$ cat src/rtl/bcd_clock_pkg.sv
// Shared constants and BCD helpers for the extended BCD wall clock.
package bcd_clock_pkg;

    localparam logic [7:0] BCD_00 = 8'h00;
    localparam logic [7:0] BCD_01 = 8'h01;
    localparam logic [7:0] BCD_11 = 8'h11;
    localparam logic [7:0] BCD_12 = 8'h12;
    localparam logic [7:0] BCD_23 = 8'h23;
    localparam logic [7:0] BCD_59 = 8'h59;

    // Result of a two-digit BCD increment: carry is set on 99 -> 00.
    typedef struct packed {
        logic       carry;
        logic [7:0] value;
    } bcd_inc_t;

    // True when both nibbles hold a decimal digit.
    function automatic logic bcd_valid(input logic [7:0] v);
        return (v[7:4] <= 4'd9) && (v[3:0] <= 4'd9);
    endfunction

    // Two-digit BCD increment with decimal carry between nibbles.
    function automatic bcd_inc_t bcd_inc(input logic [7:0] v);
        bcd_inc_t r;
        r.carry = 1'b0;
        r.value = v;
        if (v[3:0] == 4'd9) begin
            r.value[3:0] = 4'd0;
            if (v[7:4] == 4'd9) begin
                r.value[7:4] = 4'd0;
                r.carry      = 1'b1;
            end else begin
                r.value[7:4] = v[7:4] + 4'd1;
            end
        end else begin
            r.value[3:0] = v[3:0] + 4'd1;
        end
        return r;
    endfunction

    // Next value of a BCD counter: hold, wrap to 00, or step by one.
    function automatic logic [7:0] bcd_next(input logic [7:0] v,
                                            input logic inc,
                                            input logic wrap);
        bcd_inc_t r;
        r = bcd_inc(v);
        if (!inc)
            return v;
        if (wrap || r.carry)
            return BCD_00;
        return r.value;
    endfunction

endpackage

$ cat src/rtl/bcd_clock_ext_mod60.sv
// Two-digit BCD modulo-60 counter used for both seconds and minutes.
module bcd_mod60
    import bcd_clock_pkg::*;
(
    input  logic       clk,
    input  logic       reset_n,
    input  logic       clr,
    input  logic       ld,
    input  logic [7:0] ld_val,
    input  logic       inc,
    output logic [7:0] q,
    output logic       wrap
);

    logic [7:0] q_q;
    logic [7:0] q_d;

    // Carry-out to the next stage: this stage rolls 59 -> 00 on this edge.
    assign wrap = (q_q == BCD_59) && inc;
    assign q    = q_q;

    // Next value: clear beats load beats increment.
    always_comb begin
        q_d = q_q;
        if (clr)
            q_d = BCD_00;
        else if (ld)
            q_d = ld_val;
        else
            q_d = bcd_next(q_q, inc, q_q == BCD_59);
    end

    // Counter register.
    always_ff @(posedge clk or negedge reset_n) begin
        if (!reset_n)
            q_q <= BCD_00;
        else
            q_q <= q_d;
    end

endmodule

$ cat src/rtl/bcd_clock_ext.sv
// BCD wall clock with 12h/24h mode, tick prescaler, checked time-set and alarm.
module bcd_clock_ext
    import bcd_clock_pkg::*;
#(
    parameter int MODE24   = 0,
    parameter int TICK_DIV = 1
) (
    input  logic       clk,
    input  logic       reset_n,
    input  logic       ena,
    input  logic       load,
    input  logic [7:0] ld_hh,
    input  logic [7:0] ld_mm,
    input  logic [7:0] ld_ss,
    input  logic       ld_pm,
    input  logic       alarm_en,
    input  logic [7:0] al_hh,
    input  logic [7:0] al_mm,
    input  logic [7:0] al_ss,
    input  logic       al_pm,
    output logic [7:0] hh,
    output logic [7:0] mm,
    output logic [7:0] ss,
    output logic       pm,
    output logic       sec_tick,
    output logic       alarm_hit,
    output logic       ld_err
);

    localparam int               CNT_W   = (TICK_DIV > 1) ? $clog2(TICK_DIV) : 1;
    localparam logic [CNT_W-1:0] CNT_MAX = CNT_W'(TICK_DIV - 1);
    localparam logic [7:0]       HH_RST  = (MODE24 != 0) ? BCD_00 : BCD_12;

    logic [CNT_W-1:0] cnt_q, cnt_d;
    logic [7:0]       hh_q, hh_d;
    logic             pm_q, pm_d;
    logic             sec_tick_q, alarm_q, ld_err_q;
    logic             alarm_d;

    logic             ld_ok, take_load, tick, adv;
    logic [7:0]       ss_val, mm_val, ss_nx, mm_nx;
    logic             ss_wrap, mm_wrap;

    // A load is legal only with decimal digits and in-range fields.
    always_comb begin
        ld_ok = bcd_valid(ld_hh) && bcd_valid(ld_mm) && bcd_valid(ld_ss) &&
                (ld_mm <= BCD_59) && (ld_ss <= BCD_59);
        if (MODE24 != 0)
            ld_ok = ld_ok && (ld_hh <= BCD_23);
        else
            ld_ok = ld_ok && (ld_hh >= BCD_01) && (ld_hh <= BCD_12);
    end

    // Any load request, accepted or not, swallows that cycle's ena.
    assign take_load = load && ld_ok;
    assign tick      = ena && !load;
    assign adv       = tick && (cnt_q == CNT_MAX);

    // Prescaler: clears on accepted load, rolls over on each second advance.
    always_comb begin
        cnt_d = cnt_q;
        if (take_load)
            cnt_d = '0;
        else if (tick)
            cnt_d = adv ? '0 : cnt_q + CNT_W'(1);
    end

    bcd_mod60 u_sec (
        .clk     (clk),
        .reset_n (reset_n),
        .clr     (1'b0),
        .ld      (take_load),
        .ld_val  (ld_ss),
        .inc     (adv),
        .q       (ss_val),
        .wrap    (ss_wrap)
    );

    bcd_mod60 u_min (
        .clk     (clk),
        .reset_n (reset_n),
        .clr     (1'b0),
        .ld      (take_load),
        .ld_val  (ld_mm),
        .inc     (ss_wrap),
        .q       (mm_val),
        .wrap    (mm_wrap)
    );

    // Hours and pm: 12,01..11 with pm flip at 11->12, or 00..23 with pm from hour.
    always_comb begin
        hh_d = hh_q;
        pm_d = pm_q;
        if (take_load) begin
            hh_d = ld_hh;
            pm_d = (MODE24 != 0) ? (ld_hh >= BCD_12) : ld_pm;
        end else if (mm_wrap) begin
            if (MODE24 != 0) begin
                hh_d = bcd_next(hh_q, 1'b1, hh_q == BCD_23);
                pm_d = (hh_d >= BCD_12);
            end else if (hh_q == BCD_12) begin
                hh_d = BCD_01;
            end else begin
                hh_d = bcd_next(hh_q, 1'b1, 1'b0);
                if (hh_q == BCD_11)
                    pm_d = ~pm_q;
            end
        end
    end

    // Alarm compares the time that a second advance is about to display.
    always_comb begin
        ss_nx   = bcd_next(ss_val, 1'b1, ss_val == BCD_59);
        mm_nx   = bcd_next(mm_val, ss_val == BCD_59, mm_val == BCD_59);
        alarm_d = adv && alarm_en &&
                  (hh_d == al_hh) && (mm_nx == al_mm) && (ss_nx == al_ss) &&
                  ((MODE24 != 0) || (pm_d == al_pm));
    end

    // State and registered pulse outputs.
    always_ff @(posedge clk or negedge reset_n) begin
        if (!reset_n) begin
            cnt_q      <= '0;
            hh_q       <= HH_RST;
            pm_q       <= 1'b0;
            sec_tick_q <= 1'b0;
            alarm_q    <= 1'b0;
            ld_err_q   <= 1'b0;
        end else begin
            cnt_q      <= cnt_d;
            hh_q       <= hh_d;
            pm_q       <= pm_d;
            sec_tick_q <= adv;
            alarm_q    <= alarm_d;
            ld_err_q   <= load && !ld_ok;
        end
    end

    assign hh        = hh_q;
    assign mm        = mm_val;
    assign ss        = ss_val;
    assign pm        = pm_q;
    assign sec_tick  = sec_tick_q;
    assign alarm_hit = alarm_q;
    assign ld_err    = ld_err_q;

endmodule

$ cat config.mk
export PLATFORM = asap7
export DESIGN_NAME = bcd_clock_ext
export DESIGN_NICKNAME = d
export VERILOG_FILES = /design/src/rtl/bcd_clock_pkg.sv /design/src/rtl/bcd_clock_ext_mod60.sv /design/src/rtl/bcd_clock_ext.sv
export SDC_FILE = /design/constraint.sdc
export NUM_CORES = 1
export LEC_CHECK = 0
export ABC_AREA = 1
export CORE_MARGIN = 3
export CORE_UTILIZATION = 40
export CORNER = WC
export DETAILED_ROUTE_END_ITERATION = 8
export DONT_BUFFER_PORTS = 1
export GPL_ROUTABILITY_DRIVEN = 0
export GPL_TIMING_DRIVEN = 0
export SYNTH_ARGS = -nofsm -noshare
export SYNTH_HDL_FRONTEND = slang
export SYNTH_HIERARCHICAL = 1
export SYNTH_MINIMUM_KEEP_SIZE = 0
export SYNTH_SLANG_ARGS = --single-unit
export TNS_END_PERCENT = 10
$ cat constraint.sdc
# times in ps, capacitances in fF
create_clock -name clk -period 1435 [get_ports clk]
set_clock_uncertainty 20 [all_clocks]
set_input_delay 143.5 -clock clk [delete_from_list [all_inputs] [get_ports clk]]
set_output_delay 143.5 -clock clk [all_outputs]
set_load 0.5 [all_outputs]
# --- After elaboration in Yosys (flattened, before gate mapping) ---
# Cells that the tools add are included.
totals:
  wordCells: 130
  latchBits: 0
  mem_count: 0
  output_inout_bits: 28
  ram_bits: 0
  romBits: 0
  reg_bits: 29
classes:
  add_sub_neg: 7
  order_cmp: 10
  n_reduce_logical: 27
  eq_ne: 14
  mul: 0
  shifts: 0
  bitwise: 2
  muxes: 62
  div_mod_pow: 0
ops:
  columns: ["cell", "count"]
  rows:
  - ["$mux W8", 21]
  - ["$mux W5", 8]
  - ["$mux W1", 27]
  - ["$add A4 B1 Y4 const B", 6]
  - ["$eq A4 B4 Y1 const B", 6]
  - ["$eq A8 B8 Y1", 3]
  - ["$le A4 B4 Y1 const B", 6]
  - ["$mux W4", 6]
  - ["$logic_and A1 B1 Y1", 20]
  - ["$eq A8 B5 Y1 const B", 2]
  - ["$eq A8 B7 Y1 const B", 2]
  - ["$le A8 B7 Y1 const B", 2]
  - ["$ge A8 B1 Y1 const B", 1]
  - ["$le A8 B5 Y1 const B", 1]
  - ["$logic_or A1 B1 Y1", 4]
  - ["$logic_not A1 Y1", 2]
  - ["$not A1 Y1", 2]
  - ["$reduce_bool A2 Y1", 1]
  - ["$add A1 B1 Y1 const B", 1]
  - ["$eq A1 B1 Y1", 1]

# --- Depth between registers and ports, before layout ---
# Gate-level depths: netlist of the first run.
depth:
  depth_word: 23
  mapped_depth: 22

# --- Cells and area by module ---
# Netlist of the first run, hierarchy kept.
modules_own_cells:
  columns: ["module", "seq_area_each_um2", "instances", "cells_each", "area_per_inst_um2"]
  rows:
  - ["bcd_clock_ext", 4.928, 1, 330, 36.537]
  - ["bcd_mod60", 3.033, 2, 83, 10.891]

# --- Worst setup path before layout of the first run ---
# No wires, ideal clock.
synth_path:
  kind: "input to register"
  from: "in load"
  to: "reg alarm_q (netlist: alarm_hit)"
  t_required_ps: 1379.1
  stages: 21
  slack_ps: 642.5
  setup_ps: 35.9
  t_arrival_ps: 736.6
  path_cell_list: "INVx2 -> NAND2x1 -> NOR2x1 -> AND3x4 -> INVx3 -> NOR3x1 -> AND3x4 -> INVx3 -> NOR3x1 -> BUFx3 -> NAND3x2 -> NOR2x2 -> XOR2x2 -> OAI21x1 -> NOR2x1 -> INVx1 -> AOI21x1 -> NOR2x1 -> NOR2x1 -> NAND2x1 -> NOR3x2"
synth_between:
  elab_chain_cells: 12
  elab_cells_between_ends: 17
  classes_between: "eq/ne (2); mux (4); reduce/logical (11)"
synth_rtl:
  columns: ["element", "line_no", "source"]
  rows:
  - ["start: declaration", "bcd_clock_ext.sv:11", "input logic load,"]
  - ["$logic_not A1 Y1 (*)", "bcd_clock_ext.sv:56", "assign tick = ena && !load;"]
  - ["$logic_and A1 B1 Y1 (*)", "bcd_clock_ext.sv:56", null]
  - ["$logic_and A1 B1 Y1 (*)", "bcd_clock_ext.sv:57", "assign adv = tick && (cnt_q == CNT_MAX);"]
  - ["via adv", "bcd_clock_ext.sv:40", "logic ld_ok, take_load, tick, adv;"]
  - ["$logic_and A1 B1 Y1 (*)", "bcd_clock_ext_mod60.sv:19", "assign wrap = (q_q == BCD_59) && inc;"]
  - ["via ss_wrap", "bcd_clock_ext.sv:42", "logic ss_wrap, mm_wrap;"]
  - ["$logic_and A1 B1 Y1 (*)", "bcd_clock_ext_mod60.sv:19", null]
  - ["via mm_wrap", "bcd_clock_ext.sv:42", null]
  - ["$mux W8", "bcd_clock_ext.sv:97", "end else if (mm_wrap) begin"]
  - ["$mux W8", "bcd_clock_ext.sv:94", "if (take_load) begin"]
  - ["$eq A8 B8 Y1", "bcd_clock_ext.sv:116", "(hh_d == al_hh) && (mm_nx == al_mm) && (ss_nx == al_ss) &&"]
  - ["$logic_and A1 B1 Y1", "bcd_clock_ext.sv:115", "alarm_d = adv && alarm_en &&"]
  - ["$logic_and A1 B1 Y1 (2 in a row)", "bcd_clock_ext.sv:116", null]
  - ["$logic_and A1 B1 Y1 (*)", "bcd_clock_ext.sv:116", null]
  - ["via alarm_d", "bcd_clock_ext.sv:38", "logic alarm_d;"]
  - ["end signal: assignment", "bcd_clock_ext.sv:134", "alarm_q <= alarm_d;"]
  - ["end: declaration", "bcd_clock_ext.sv:37", "logic sec_tick_q, alarm_q, ld_err_q;"]
# The timed path passes the listed nets; every way through them passes the cells marked *.
# A chain may end at the register's enable or synchronous reset.

# --- Worst setup path in the final report of the first run ---
layout_path:
  from: "reg u_sec.q_q[1] (netlist: u_sec/q[1])"
  to: "reg alarm_q (netlist: alarm_hit)"
layout_between:
  elab_chain_cells: 10
  elab_cells_between_ends: 23
  classes_between: "add/sub (1); eq/ne (6); mux (9); reduce/logical (7)"
layout_rtl:
  columns: ["element", "line_no", "source"]
  rows:
  - ["start: declaration", "bcd_clock_ext_mod60.sv:15", "logic [7:0] q_q;"]
  - ["start signal: assignment", "bcd_clock_ext_mod60.sv:38", "q_q <= q_d;"]
  - ["$eq A8 B7 Y1 (*)", "bcd_clock_ext_mod60.sv:19", null]
  - ["$logic_and A1 B1 Y1 (*)", "bcd_clock_ext_mod60.sv:19", null]
  - ["via ss_wrap", "bcd_clock_ext.sv:42", null]
  - ["$logic_and A1 B1 Y1 (*)", "bcd_clock_ext_mod60.sv:19", null]
  - ["via mm_wrap", "bcd_clock_ext.sv:42", null]
  - ["$mux W8", "bcd_clock_ext.sv:97", null]
  - ["$mux W8", "bcd_clock_ext.sv:94", null]
  - ["$eq A8 B8 Y1", "bcd_clock_ext.sv:116", null]
  - ["$logic_and A1 B1 Y1", "bcd_clock_ext.sv:115", null]
  - ["$logic_and A1 B1 Y1 (2 in a row)", "bcd_clock_ext.sv:116", null]
  - ["$logic_and A1 B1 Y1 (*)", "bcd_clock_ext.sv:116", null]
  - ["via alarm_d", "bcd_clock_ext.sv:38", null]
# Marked as above.

==> results of run 1 <==
-- worst reg2reg max path: stages (launching register included) --
cell	delay (ps)
DFFASRHQNx1	126
AND2x4	55
AND3x4	40
INVx3	24
NOR3x1	30
AND3x4	52
INVx3	24
NOR3x1	25
BUFx3	46
NAND3x2	40
NOR2x2	43
XOR2x2	60
OAI21x1	18
NOR2x1	28
INVx1	29
AOI21x1	23
NOR2x1	22
NOR2x1	23
NAND2x1	24
NOR3x2	21
-- final timing paths --
kind	startpoint	to	slack, ps	depth (start not counted)
max	u_sec/q[1]	alarm_hit	635	19
min	reset_n	sec_tick	10	0
max reg2reg	u_sec/q[1]	alarm_hit	635	19
min reg2reg	u_min/q[2]	u_min/q[2]	76	1
max in group asynchronous	reset_n	hh[1]	1326	1
min in group clk	load	ld_err	46	2
-- state kept, by name, summed over array words and instances, names as in the netlist --
| signal | flops |
|---|---|
| ld_err | 1 |
| cnt_q | 1 |
| u_sec/q | 8 |
| u_min/q | 8 |
| hh | 8 |
| alarm_hit | 1 |
| sec_tick | 1 |
| pm | 1 |
-- power by group through the flow --
stage | combinational [mW] | clock (mW) | sequential [mW]
after global placement | 0.0107 | 0 | 0.0135
after detailed placement | 0.0108 | 0 | 0.0135
after floorplan | 0.00991 | 0 | 0.0134
after CTS | 0.0109 | 0.0140 | 0.0132
final | 0.0108 | 0.0137 | 0.0132
after global routing | 0.0114 | 0.0146 | 0.0132
-- area by class of cell --
type                            instances  area share [%]
Clock buffer                            7            1.20
Tie cell                               35            2.43
Sequential cell                        29            17.4
Multi-Input combinational cell        357            66.0
Timing Repair Buffer                    1           0.116
Tap cell                               86            3.98
Buffer                                  7            1.11
Inverter                               99            7.73
-- kinds of logic after synthesis --
kind of cell / after synthesis
buffers and inverters: 106
flip-flops: 29
XOR/XNOR: 26
AND/OR/NAND/NOR: 230
AO/OA/AOI/OAI: 101
other: 4
-- stage by stage --
step                      cells  power (mW)
after detailed placement    613      0.0243
final                       621      0.0376
after global routing        621      0.0393
after CTS                   621      0.0381
after global placement      613      0.0242
after floorplan             527      0.0233
-- cell usage in the layout (no fill, tap or decap), types with 7 or more instances in the layout --
cell type    instances
AND2x2              31
AND3x1               8
OAI21x1             47
NOR2x1              45
NAND2x2             10
AOI21x1             26
DFFASRHQNx1         29
TIEHIx1             29
XOR2x2              17
INVx1               77
INVx2               11
AO21x1              11
NOR3x1               9
NAND2x1             67
NOR2x2              13
INVx3                7
OA21x2              12
NAND3x1             34
-- metal layers --
metal	GRT usage (%)	wire (µm)	share of wire [%]
M2	9.40	459	35
M3	9.09	566	43
M4	3.28	172	13
M5	2.80	119	9.0
M6	0	0	0
M7	0	0	0
==> results.py, run 1 <==
metrics = {
    "run_status": {
        "status": "complete, no violations",
    },
    "detailed_routing": {
        "vias_per_cell": 6.28,
        "antenna_left": 0,
        "post_drt_wl_per_cell_um": 2.12,
        "first_iter_violations": 44,
        "wirelength_um": 1320,
        "firstDrtPassIters": 2,
        "drc": 0,
        "route.vias.total": 3899,
    },
    "critical_path": {
        "endpoint_kind": "flop",
        "worst-path-buf-inv": 4,
        "required_ps": 1466,
        "path_delay_family": "simple AND/OR/NAND/NOR gates",
        "critPathKind": "flop to flop",
        "cp_slowest_cell": "DFFASRHQNx1",
        "path_cells": "AND2x4 > AND3x4 > INVx3 > NOR3x1 > AND3x4 > INVx3 > NOR3x1 > BUFx3 > NAND3x2 > NOR2x2 > XOR2x2 > OAI21x1 > NOR2x1 > INVx1 > AOI21x1 > NOR2x1 > NOR2x1 > NAND2x1 > NOR3x2",
        "cpMostUsedCell": "NOR2x1",
        "critPathMaxFanout": 7,
        "slowest_delay_ps": 126,
        "arrival_ps": 831,
        "worst_setup_path_start_kind": "flop",
    },
    "power_and_ir_drop": {
        "power_density_nw_per_um2": 597,
        "power_frac_comb_pct": 28.6,
        "internal_power_mw": 0.0238,
        "pwr-share-seq_pct": 35.1,
        "vdd_drop_max_mv": 0.308,
        "pwr-share-clk_pct": 36.3,
        "swShare_pct": 34.9,
        "total_leakage_power_nw": 697,
        "switchingPower_mw": 0.0131,
    },
    "die": {
        "start_util_pct": 41.7,
        "dieHeight_um": 18.1,
        "core_um2": 140,
        "ios": 83,
        "die_area_um2": 327,
        "rows": 43,
        "die_w_um": 18.1,
    },
    "logic_synthesis": {
        "synth-xor-area-share_pct": 7.23,
        "post-synth-top-area-fraction_pct": 18.8,
        "netlist_area_um2": 58.3,
        "yosysSeqAreaShare_pct": 18.9,
        "ys_top_cells_by_area": "DFFASRHQNx1 19%, NAND2x1 10%, OAI21x1 9.4%, NAND3x1 9.4%, NOR2x1 6.8%",
        "syn_area_per_cell_um2": 0.118,
        "synth-warning-count": 34,
        "synth-seq-cells": 29,
        "yosysTopAreaCell": "DFFASRHQNx1",
        "synth-compound-area-share_pct": 19.7,
        "synthSimpleGateAreaFrac_pct": 44.4,
        "synthAdderAreaFrac_pct": 0,
        "yosys-top-cells-count": "77 x INVx1, 67 x NAND2x1, 47 x OAI21x1, 45 x NOR2x1, 34 x NAND3x1",
        "synth_comb_area_leader": "simple AND/OR/NAND/NOR gates",
        "synth-main-ff-cell": "DFFASRHQNx1",
        "yosys.cell_count.top_type": "INVx1",
        "yosysUniqueCellTypes": 37,
        "ys_async_sr_fraction_pct": 100,
        "netlist_instances": 496,
    },
    "cts": {
        "cts.sinks": 29,
        "clock_latency_ps": 78,
        "cts_hold_buf": 1,
        "root_buffer": "BUFx4",
        "cts_resized": 0,
        "cts_tree": "done",
        "cts_buffers": 5,
        "clockBufferDepth": 2,
        "clk_pin_slew_ps": 29,
        "postCtsSetupRepairBufs": 0,
        "htreeDepth": 2,
    },
    "layout": {
        "syn_to_final_growth_pct": 8.05,
        "drive_gt1_share_pct": 26.0,
        "multiInputGateArea_um2": 41.6,
        "fillerInstances": 778,
        "diodes": 0,
        "finish.utilization_pct": 45.1,
        "design_area_um2": 63.0,
        "nets": 590,
        "regArea_um2": 11.0,
    },
    "sta": {
        "final-setup-viol-count": 0,
        "setup_slack_ps": 635,
        "report.final.slew_viol_count": 0,
        "hold_viol_final": 0,
        "maxSlewHeadroom_pct": 65.8,
        "tns_ps": 0,
        "rsz0062_at_grt": "false",
        "worst_pin_slew_ps": 110,
        "fmax_mhz": 1250,
        "period_share_pct": 55.8,
        "hold_ws_ps": 10.1,
        "period_needed_ps": 800,
    },
    "global_route": {
        "grt_max_degree": 29,
        "grt_pass1_wl_um": 2020,
        "first_global_vias": 3841,
        "grt_overflow": 0,
        "grt_usage_pct": 4.97,
    },
    "min_path": {
        "worst_hold_path_type": "input pin to asynchronous set/reset pin",
    },
    "placement": {
        "io_buffers": 0,
        "hpwl_um": 1170,
        "preCtsSetupSlack_ps": 574,
        "placed_area_um2": 62.2,
    },
    "run": {
        "maxCapViolations": 0,
    },
}
Note: power is estimated with default switching activity, not from simulation.
==> run 2: changes to the inputs <==
--- a/config.mk
+++ b/config.mk
@@ -5,7 +5,7 @@
 export SDC_FILE = /design/constraint.sdc
 export NUM_CORES = 1
 export LEC_CHECK = 0
-export ABC_AREA = 1
+export ABC_AREA = 0
 export CORE_MARGIN = 3
 export CORE_UTILIZATION = 40
 export CORNER = WC
==> constraint.sdc (replaced) <==
# times in ps, capacitances in fF
create_clock -name clk -period 800 [get_ports clk]
set_clock_uncertainty 20 [all_clocks]
set_input_delay 80 -clock clk [delete_from_list [all_inputs] [get_ports clk]]
set_output_delay 80 -clock clk [all_outputs]
set_load 0.5 [all_outputs]
==> run 2 against run 1 <==
  * Sequential power up 87%
  * Critical path depth down 6
  * Critical path type unchanged
  * Non-clock buffer count up 26
  * First-iteration DRC count up 82%
  * Setup slack worse by 630 ps
  * Core utilization up 2.5 points
  * Design area down 18%
  * Final cell count down 20%
==> results.py, run 2 <==
metrics = {
    "logic_synthesis": {
        "yosysSeqAreaShare_pct": 24.0,
        "yosysUniqueCellTypes": 50,
        "ys_async_sr_fraction_pct": 100,
        "yosys.cell_count.top_type": "INVx1",
        "synth-seq-cells": 29,
        "post-synth-top-area-fraction_pct": 24.0,
        "synth-main-ff-cell": "DFFASRHQNx1",
        "yosysTopAreaCell": "DFFASRHQNx1",
        "yosys-top-cells-count": "51 x INVx1, 29 x DFFASRHQNx1, 24 x AO21x1, 22 x OA21x2, 22 x XNOR2x2",
        "ys_top_cells_by_area": "DFFASRHQNx1 24%, XNOR2x2 7.7%, OA21x2 4.9%, INVx1 4.9%, AO21x1 4.6%",
        "netlist_area_um2": 45.8,
        "syn_area_per_cell_um2": 0.127,
        "synth-warning-count": 34,
        "netlist_instances": 361,
    },
    "placement": {
        "hpwl_um": 1000,
        "placed_area_um2": 49.5,
        "io_buffers": 0,
    },
    "critical_path": {
        "arrival_ps": 826,
        "reg2reg_from": "cnt_q",
        "worst_setup_path_start_kind": "flop",
        "endpoint_kind": "flop",
        "worstReg2RegEnd": "alarm_hit",
        "r2r_slack_ps": 1,
        "critPathMaxFanout": 5,
        "critPathKind": "flop to flop",
        "required_ps": 827,
        "r2r_cells": 13,
    },
    "min_path": {
        "min-delay-start": "ld_hh[4]",
        "min_to": "hh[4]",
        "hold_depth": 2,
        "worst_hold_path_type": "input pin to flop",
    },
    "cts": {
        "cts_buffers": 5,
        "cts.sinks": 29,
        "clock_latency_ps": 78,
        "htreeDepth": 2,
        "clockBufferDepth": 2,
        "root_buffer": "BUFx4",
        "clk_pin_slew_ps": 30,
        "cts_tree": "done",
    },
    "power_and_ir_drop": {
        "power_density_nw_per_um2": 1300,
        "vdd_drop_max_mv": 0.573,
        "total_leakage_power_nw": 610,
        "finalPower_mw": 0.0675,
    },
    "global_route": {
        "grt_overflow": 0,
        "grt_max_degree": 30,
        "grt_usage_pct": 5.11,
        "grt_pass1_wl_um": 1820,
        "first_global_vias": 3357,
    },
    "run": {
        "maxCapViolations": 0,
    },
    "die": {
        "die_area_um2": 279,
        "rows": 38,
        "die_w_um": 16.7,
        "dieHeight_um": 16.7,
        "start_util_pct": 42.0,
        "ios": 83,
        "core_um2": 109,
    },
    "sta": {
        "worst_pin_slew_ps": 215,
        "fmax_mhz": 1250,
        "period_share_pct": 99.9,
        "maxSlewHeadroom_pct": 32.8,
        "report.final.slew_viol_count": 0,
        "rsz0062_at_grt": "true",
        "final-setup-viol-count": 0,
        "hold_viol_final": 0,
        "period_needed_ps": 799,
        "hold_ws_ps": 3.08,
    },
    "detailed_routing": {
        "vias_per_cell": 7.22,
        "antenna_left": 0,
        "firstDrtPassIters": 4,
        "first_iter_violations": 80,
        "post_drt_wl_per_cell_um": 2.46,
        "route.vias.total": 3597,
        "wirelength_um": 1230,
        "drc": 0,
    },
    "layout": {
        "layout_common_cells": "51 x INVx1, 29 x DFFASRHQNx1, 29 x TIEHIx1, 25 x BUFx2, 24 x AO21x1",
        "finish.utilization_pct": 47.6,
        "layout_commonest_cell": "INVx1",
        "diodes": 0,
        "nets": 478,
        "design_area_um2": 52.0,
        "syn_to_final_growth_pct": 13.4,
        "drive_gt1_share_pct": 38.2,
    },
    "run_status": {
        "status": "complete, no violations",
    },
}
run 2: cell count changes after synthesis, moves of 20 or more:
cell | previous run | this run
INVx1 | 77 | 51
NAND2x1 | 67 | 11
OR3x1 | 0 | 20
NAND3x1 | 34 | 1
OAI21x1 | 47 | 5
NOR2x1 | 45 | 10
run 2: cell type report:
cell class	instances	area, µm²
Buffer	11	1.17
Clock buffer	6	0.714
Fill cell	610	57.2
Inverter	64	3.21
Multi-Input combinational cell	253	30.4
Sequential cell	29	11.0
Tap cell	76	2.22
Tie cell	35	1.53
Timing Repair Buffer	23	1.68
Timing Repair inverter	1	0.0437
run 2: worst max-delay path, stage by stage, from the launching register on:
cell	delay, ps
DFFASRHQNx1	95
AND3x4	47
AND5x2	62
AND4x2	59
AND5x2	52
AND4x2	63
INVx2	16
OR3x1	64
OR4x1	63
OA21x2	34
NAND2x1	18
AND5x1	62
AND5x2	54
AND5x2	57
run 2: per-layer routing:
metal  GRT usage, %  wire length, µm  part of all wire [%]  vias to the layer above
M7                0                0                     0                        -
M6                0                0                     0                        0
M5             2.83              111                   9.0                        0
M4             3.43              167                    14                       61
M3             9.11              519                    42                      221
M2             9.90              429                    35                     1954
M1                -                -                     -                     1361
run 2: worst max-delay path by stage:
stage	start	to	slack, ps	cells after the start
2_1_floorplan	u_sec/q[0]	alarm_hit	-43	13
3_3_place_gp	u_sec/q[0]	alarm_hit	-102	13
3_5_place_dp	u_sec/q[0]	alarm_hit	-101	13
4_1_cts	cnt_q	alarm_hit	1	13
5_1_grt	cnt_q	alarm_hit	-18	13
6_report	cnt_q	alarm_hit	1	13
run 2: power breakdown:
group / internal [mW] / switching, mW / leakage, nW / total [mW]
Sequential: 0.0234 / 0.00122 / 62.4 / 0.0247
Combinational: 0.00906 / 0.00896 / 535 / 0.0186
Clock: 0.0129 / 0.0113 / 12.5 / 0.0242
run 2: timing repair:
action                                  in CTS  in global routing
pin swaps                                    7                  4
resized for setup                            0                  1
endpoints found under the setup margin       1                  1
hold buffers                                12                  0
setup buffers                               10                  1
cloned                                       1                  0
hold endpoints to repair                    39                  0
run 2: cells by family after synthesis:
kind of cell / count (synthesis) / share of synthesized area (%)
simple gates: 117 / 28.0
compound gates: 103 / 26.3
buf+inv: 75 / 9.52
xor+xnor: 33 / 11.8
flops: 29 / 24.0
other cells: 4 / 0.382
run 2: through the flow:
stage | TNS [ps] | instances | setup slack (ps)
3_5_place_dp | -101 | 468 | -101
5_1_grt | -17.7 | 498 | -17.7
2_1_floorplan | -42.6 | 392 | -42.6
3_3_place_gp | -102 | 468 | -102
6_report | 0 | 498 | 1.07
4_1_cts | 0 | 497 | 1.34
==> run 3: changes to the inputs <==
==> constraint.sdc (replaced) <==
# times in ps, capacitances in fF
create_clock -name clk -period 649 [get_ports clk]
set_clock_uncertainty 20 [all_clocks]
set_input_delay 64.9 -clock clk [delete_from_list [all_inputs] [get_ports clk]]
set_output_delay 64.9 -clock clk [all_outputs]
set_load 0.5 [all_outputs]
==> run 3 against run 2 <==
  * The flow now finishes with violations (setup timing)
  * Non-clock buffer count is 13 higher
  * Global-route usage is 0.052 points higher
  * Final cell count is 2.8% higher
  * Critical path type unchanged
  * Largest cell class unchanged
  * Highest routed layer unchanged
==> results.py, run 3 (synthesized netlist as in run 2, its figures left out) <==
metrics = {
    "critical_path": {
        "arrival_ps": 820,
        "required_ps": 678,
        "worst_setup_path_start_kind": "flop",
        "endpoint_kind": "flop",
        "slowest_delay_ps": 119,
        "path_cells": "INVx5 > AND5x2 > AND4x2 > AND5x2 > AND4x2 > INVx2 > OR3x1 > OR4x1 > OA21x2 > NAND2x1 > AND5x1 > AND5x2 > AND5x2",
        "path_delay_family": "simple AND/OR/NAND/NOR gates",
        "cp_slowest_cell": "DFFASRHQNx1",
        "cpMostUsedCell": "AND5x2",
        "critPathKind": "flop to flop",
        "r2r_slack_ps": -142,
        "critPathMaxFanout": 5,
        "worst-path-buf-inv": 2,
    },
    "die": {
        "die_w_um": 16.7,
        "start_util_pct": 42.0,
        "die_area_um2": 279,
        "dieHeight_um": 16.7,
        "core_um2": 109,
        "rows": 38,
        "ios": 83,
    },
    "sta": {
        "setup_slack_ps": -142,
        "final-setup-viol-count": 3,
        "maxSlewHeadroom_pct": 31.6,
        "report.final.slew_viol_count": 0,
        "period_share_pct": 122,
        "hold_viol_final": 0,
        "period_needed_ps": 791,
        "rsz0062_at_grt": "true",
        "fmax_mhz": 1260,
        "tns_ps": -154,
        "worst_pin_slew_ps": 219,
    },
    "power_and_ir_drop": {
        "swShare_pct": 32.1,
        "vdd_drop_max_mv": 0.723,
        "internal_power_mw": 0.0564,
        "power_density_nw_per_um2": 1590,
        "finalPower_mw": 0.0841,
        "switchingPower_mw": 0.0270,
        "pwr-share-seq_pct": 36.2,
        "power_frac_comb_pct": 27.8,
        "pwr-share-clk_pct": 36.0,
        "total_leakage_power_nw": 632,
    },
    "global_route": {
        "grt_pass1_wl_um": 1830,
        "grt_max_degree": 30,
        "grt_usage_pct": 5.16,
        "grt_overflow": 0,
        "first_global_vias": 3390,
    },
    "layout": {
        "diodes": 0,
        "fillerInstances": 611,
        "layout_common_cells": "51 x INVx1, 38 x BUFx2, 29 x DFFASRHQNx1, 29 x TIEHIx1, 24 x AO21x1",
        "drive_gt1_share_pct": 40.1,
        "layout_commonest_cell": "INVx1",
        "nets": 491,
        "syn_to_final_growth_pct": 15.6,
        "finish.utilization_pct": 48.5,
    },
    "detailed_routing": {
        "wirelength_um": 1240,
        "dr_wl_m4_um": 181,
        "route.m3.wl_um": 518,
        "drt-m2-wl_um": 423,
        "route.vias.total": 3639,
        "antenna_left": 0,
        "firstDrtPassIters": 4,
        "first_iter_violations": 107,
        "post_drt_wl_per_cell_um": 2.42,
        "vias_per_cell": 7.11,
        "drc": 0,
    },
    "cts": {
        "clockBufferDepth": 2,
        "cts_tree": "done",
        "clock_latency_ps": 78,
        "htreeDepth": 2,
        "cts_buffers": 5,
        "root_buffer": "BUFx4",
        "clk_pin_slew_ps": 30,
        "cts.sinks": 29,
    },
    "placement": {
        "io_buffers": 0,
        "hpwl_um": 999,
        "preCtsSetupSlack_ps": -253,
    },
    "run": {
        "maxCapViolations": 0,
    },
    "run_status": {
        "status": "finished, violations left",
        "violations": "setup timing",
    },
    "min_path": {
        "worst_hold_path_type": "input pin to flop",
    },
}
==> run 3: changes by cell type in the layout (fill, tap and decap cells not counted) <==
cell / before / now
BUFx3: 5 / 6
BUFx10: 1 / 0
BUFx2: 25 / 38
BUFx8: 0 / 1
==> run 3: per-stage QoR <==
step           cells  hold slack, ps  cell area [µm²]
5_1_grt          512            1.57             53.0
6_report         512            4.30             53.0
3_3_place_gp     468            8.46             49.4
2_1_floorplan    392            2.06             47.2
4_1_cts          510            2.91             52.8
3_5_place_dp     468            7.67             49.4
==> run 3: tightest hold or removal path, delay by kind of cell <==
kind,cells,cell delay [ps]
AO/OA/AOI/OAI,1,24
buffers and inverters,2,38
==> run 3: layout make-up <==
type / count / area (µm²) / area share (%)
clock buffer: 7 / 0.758 / 1.43
timing repair inverter: 1 / 0.0437 / 0.0826
tie: 35 / 1.53 / 2.89
multi-input combinational: 253 / 30.4 / 57.4
sequential: 29 / 11.0 / 20.8
timing repair buffer: 36 / 2.64 / 4.98
inverter: 64 / 3.21 / 6.06
buffer: 11 / 1.17 / 2.20
tap: 76 / 2.22 / 4.18
==> run 3: what timing repair did <==
action                                  in CTS  in global routing
endpoints found under the setup margin       8                  2
setup buffers                               10                  2
hold endpoints to repair                    43                  0
pin swaps                                    7                  4
gates cloned                                 1                  0
hold buffers                                24                  0
resized for setup                            1                  2
==> run 3: path summary, 6_finish.rpt <==
kind | end | startpoint | cells after the start
worst max-delay path | alarm_hit | u_sec/q[0] | 13
worst min-delay path | u_min/q[6] | ld_mm[6] | 3
worst max register to register | alarm_hit | u_sec/q[0] | 13
worst min register to register | hh[6] | hh[6] | 2
max in group asynchronous | hh[4] | reset_n | 1
min in group asynchronous | alarm_hit | reset_n | 1
==> run 3: power groups by stage <==
| stage | Clock (mW) | Combinational (mW) | Sequential (mW) |
|---|---|---|---|
| 4_1_cts | 0.0307 | 0.0233 | 0.0304 |
| 5_1_grt | 0.0322 | 0.0248 | 0.0305 |
| 3_5_place_dp | 0 | 0.0203 | 0.0313 |
| 3_3_place_gp | 0 | 0.0202 | 0.0313 |
| 6_report | 0.0302 | 0.0234 | 0.0304 |
| 2_1_floorplan | 0 | 0.0184 | 0.0311 |
==> run 3: layer usage <==
layer  track usage (%)  vias up  share of wire, %
M4                3.56       66                15
M7                   0        -                 0
M2                10.1     1949                34
M6                   0        0                 0
M3                8.98      236                42
M5                2.91        0               9.3
M1                   -     1388                 -
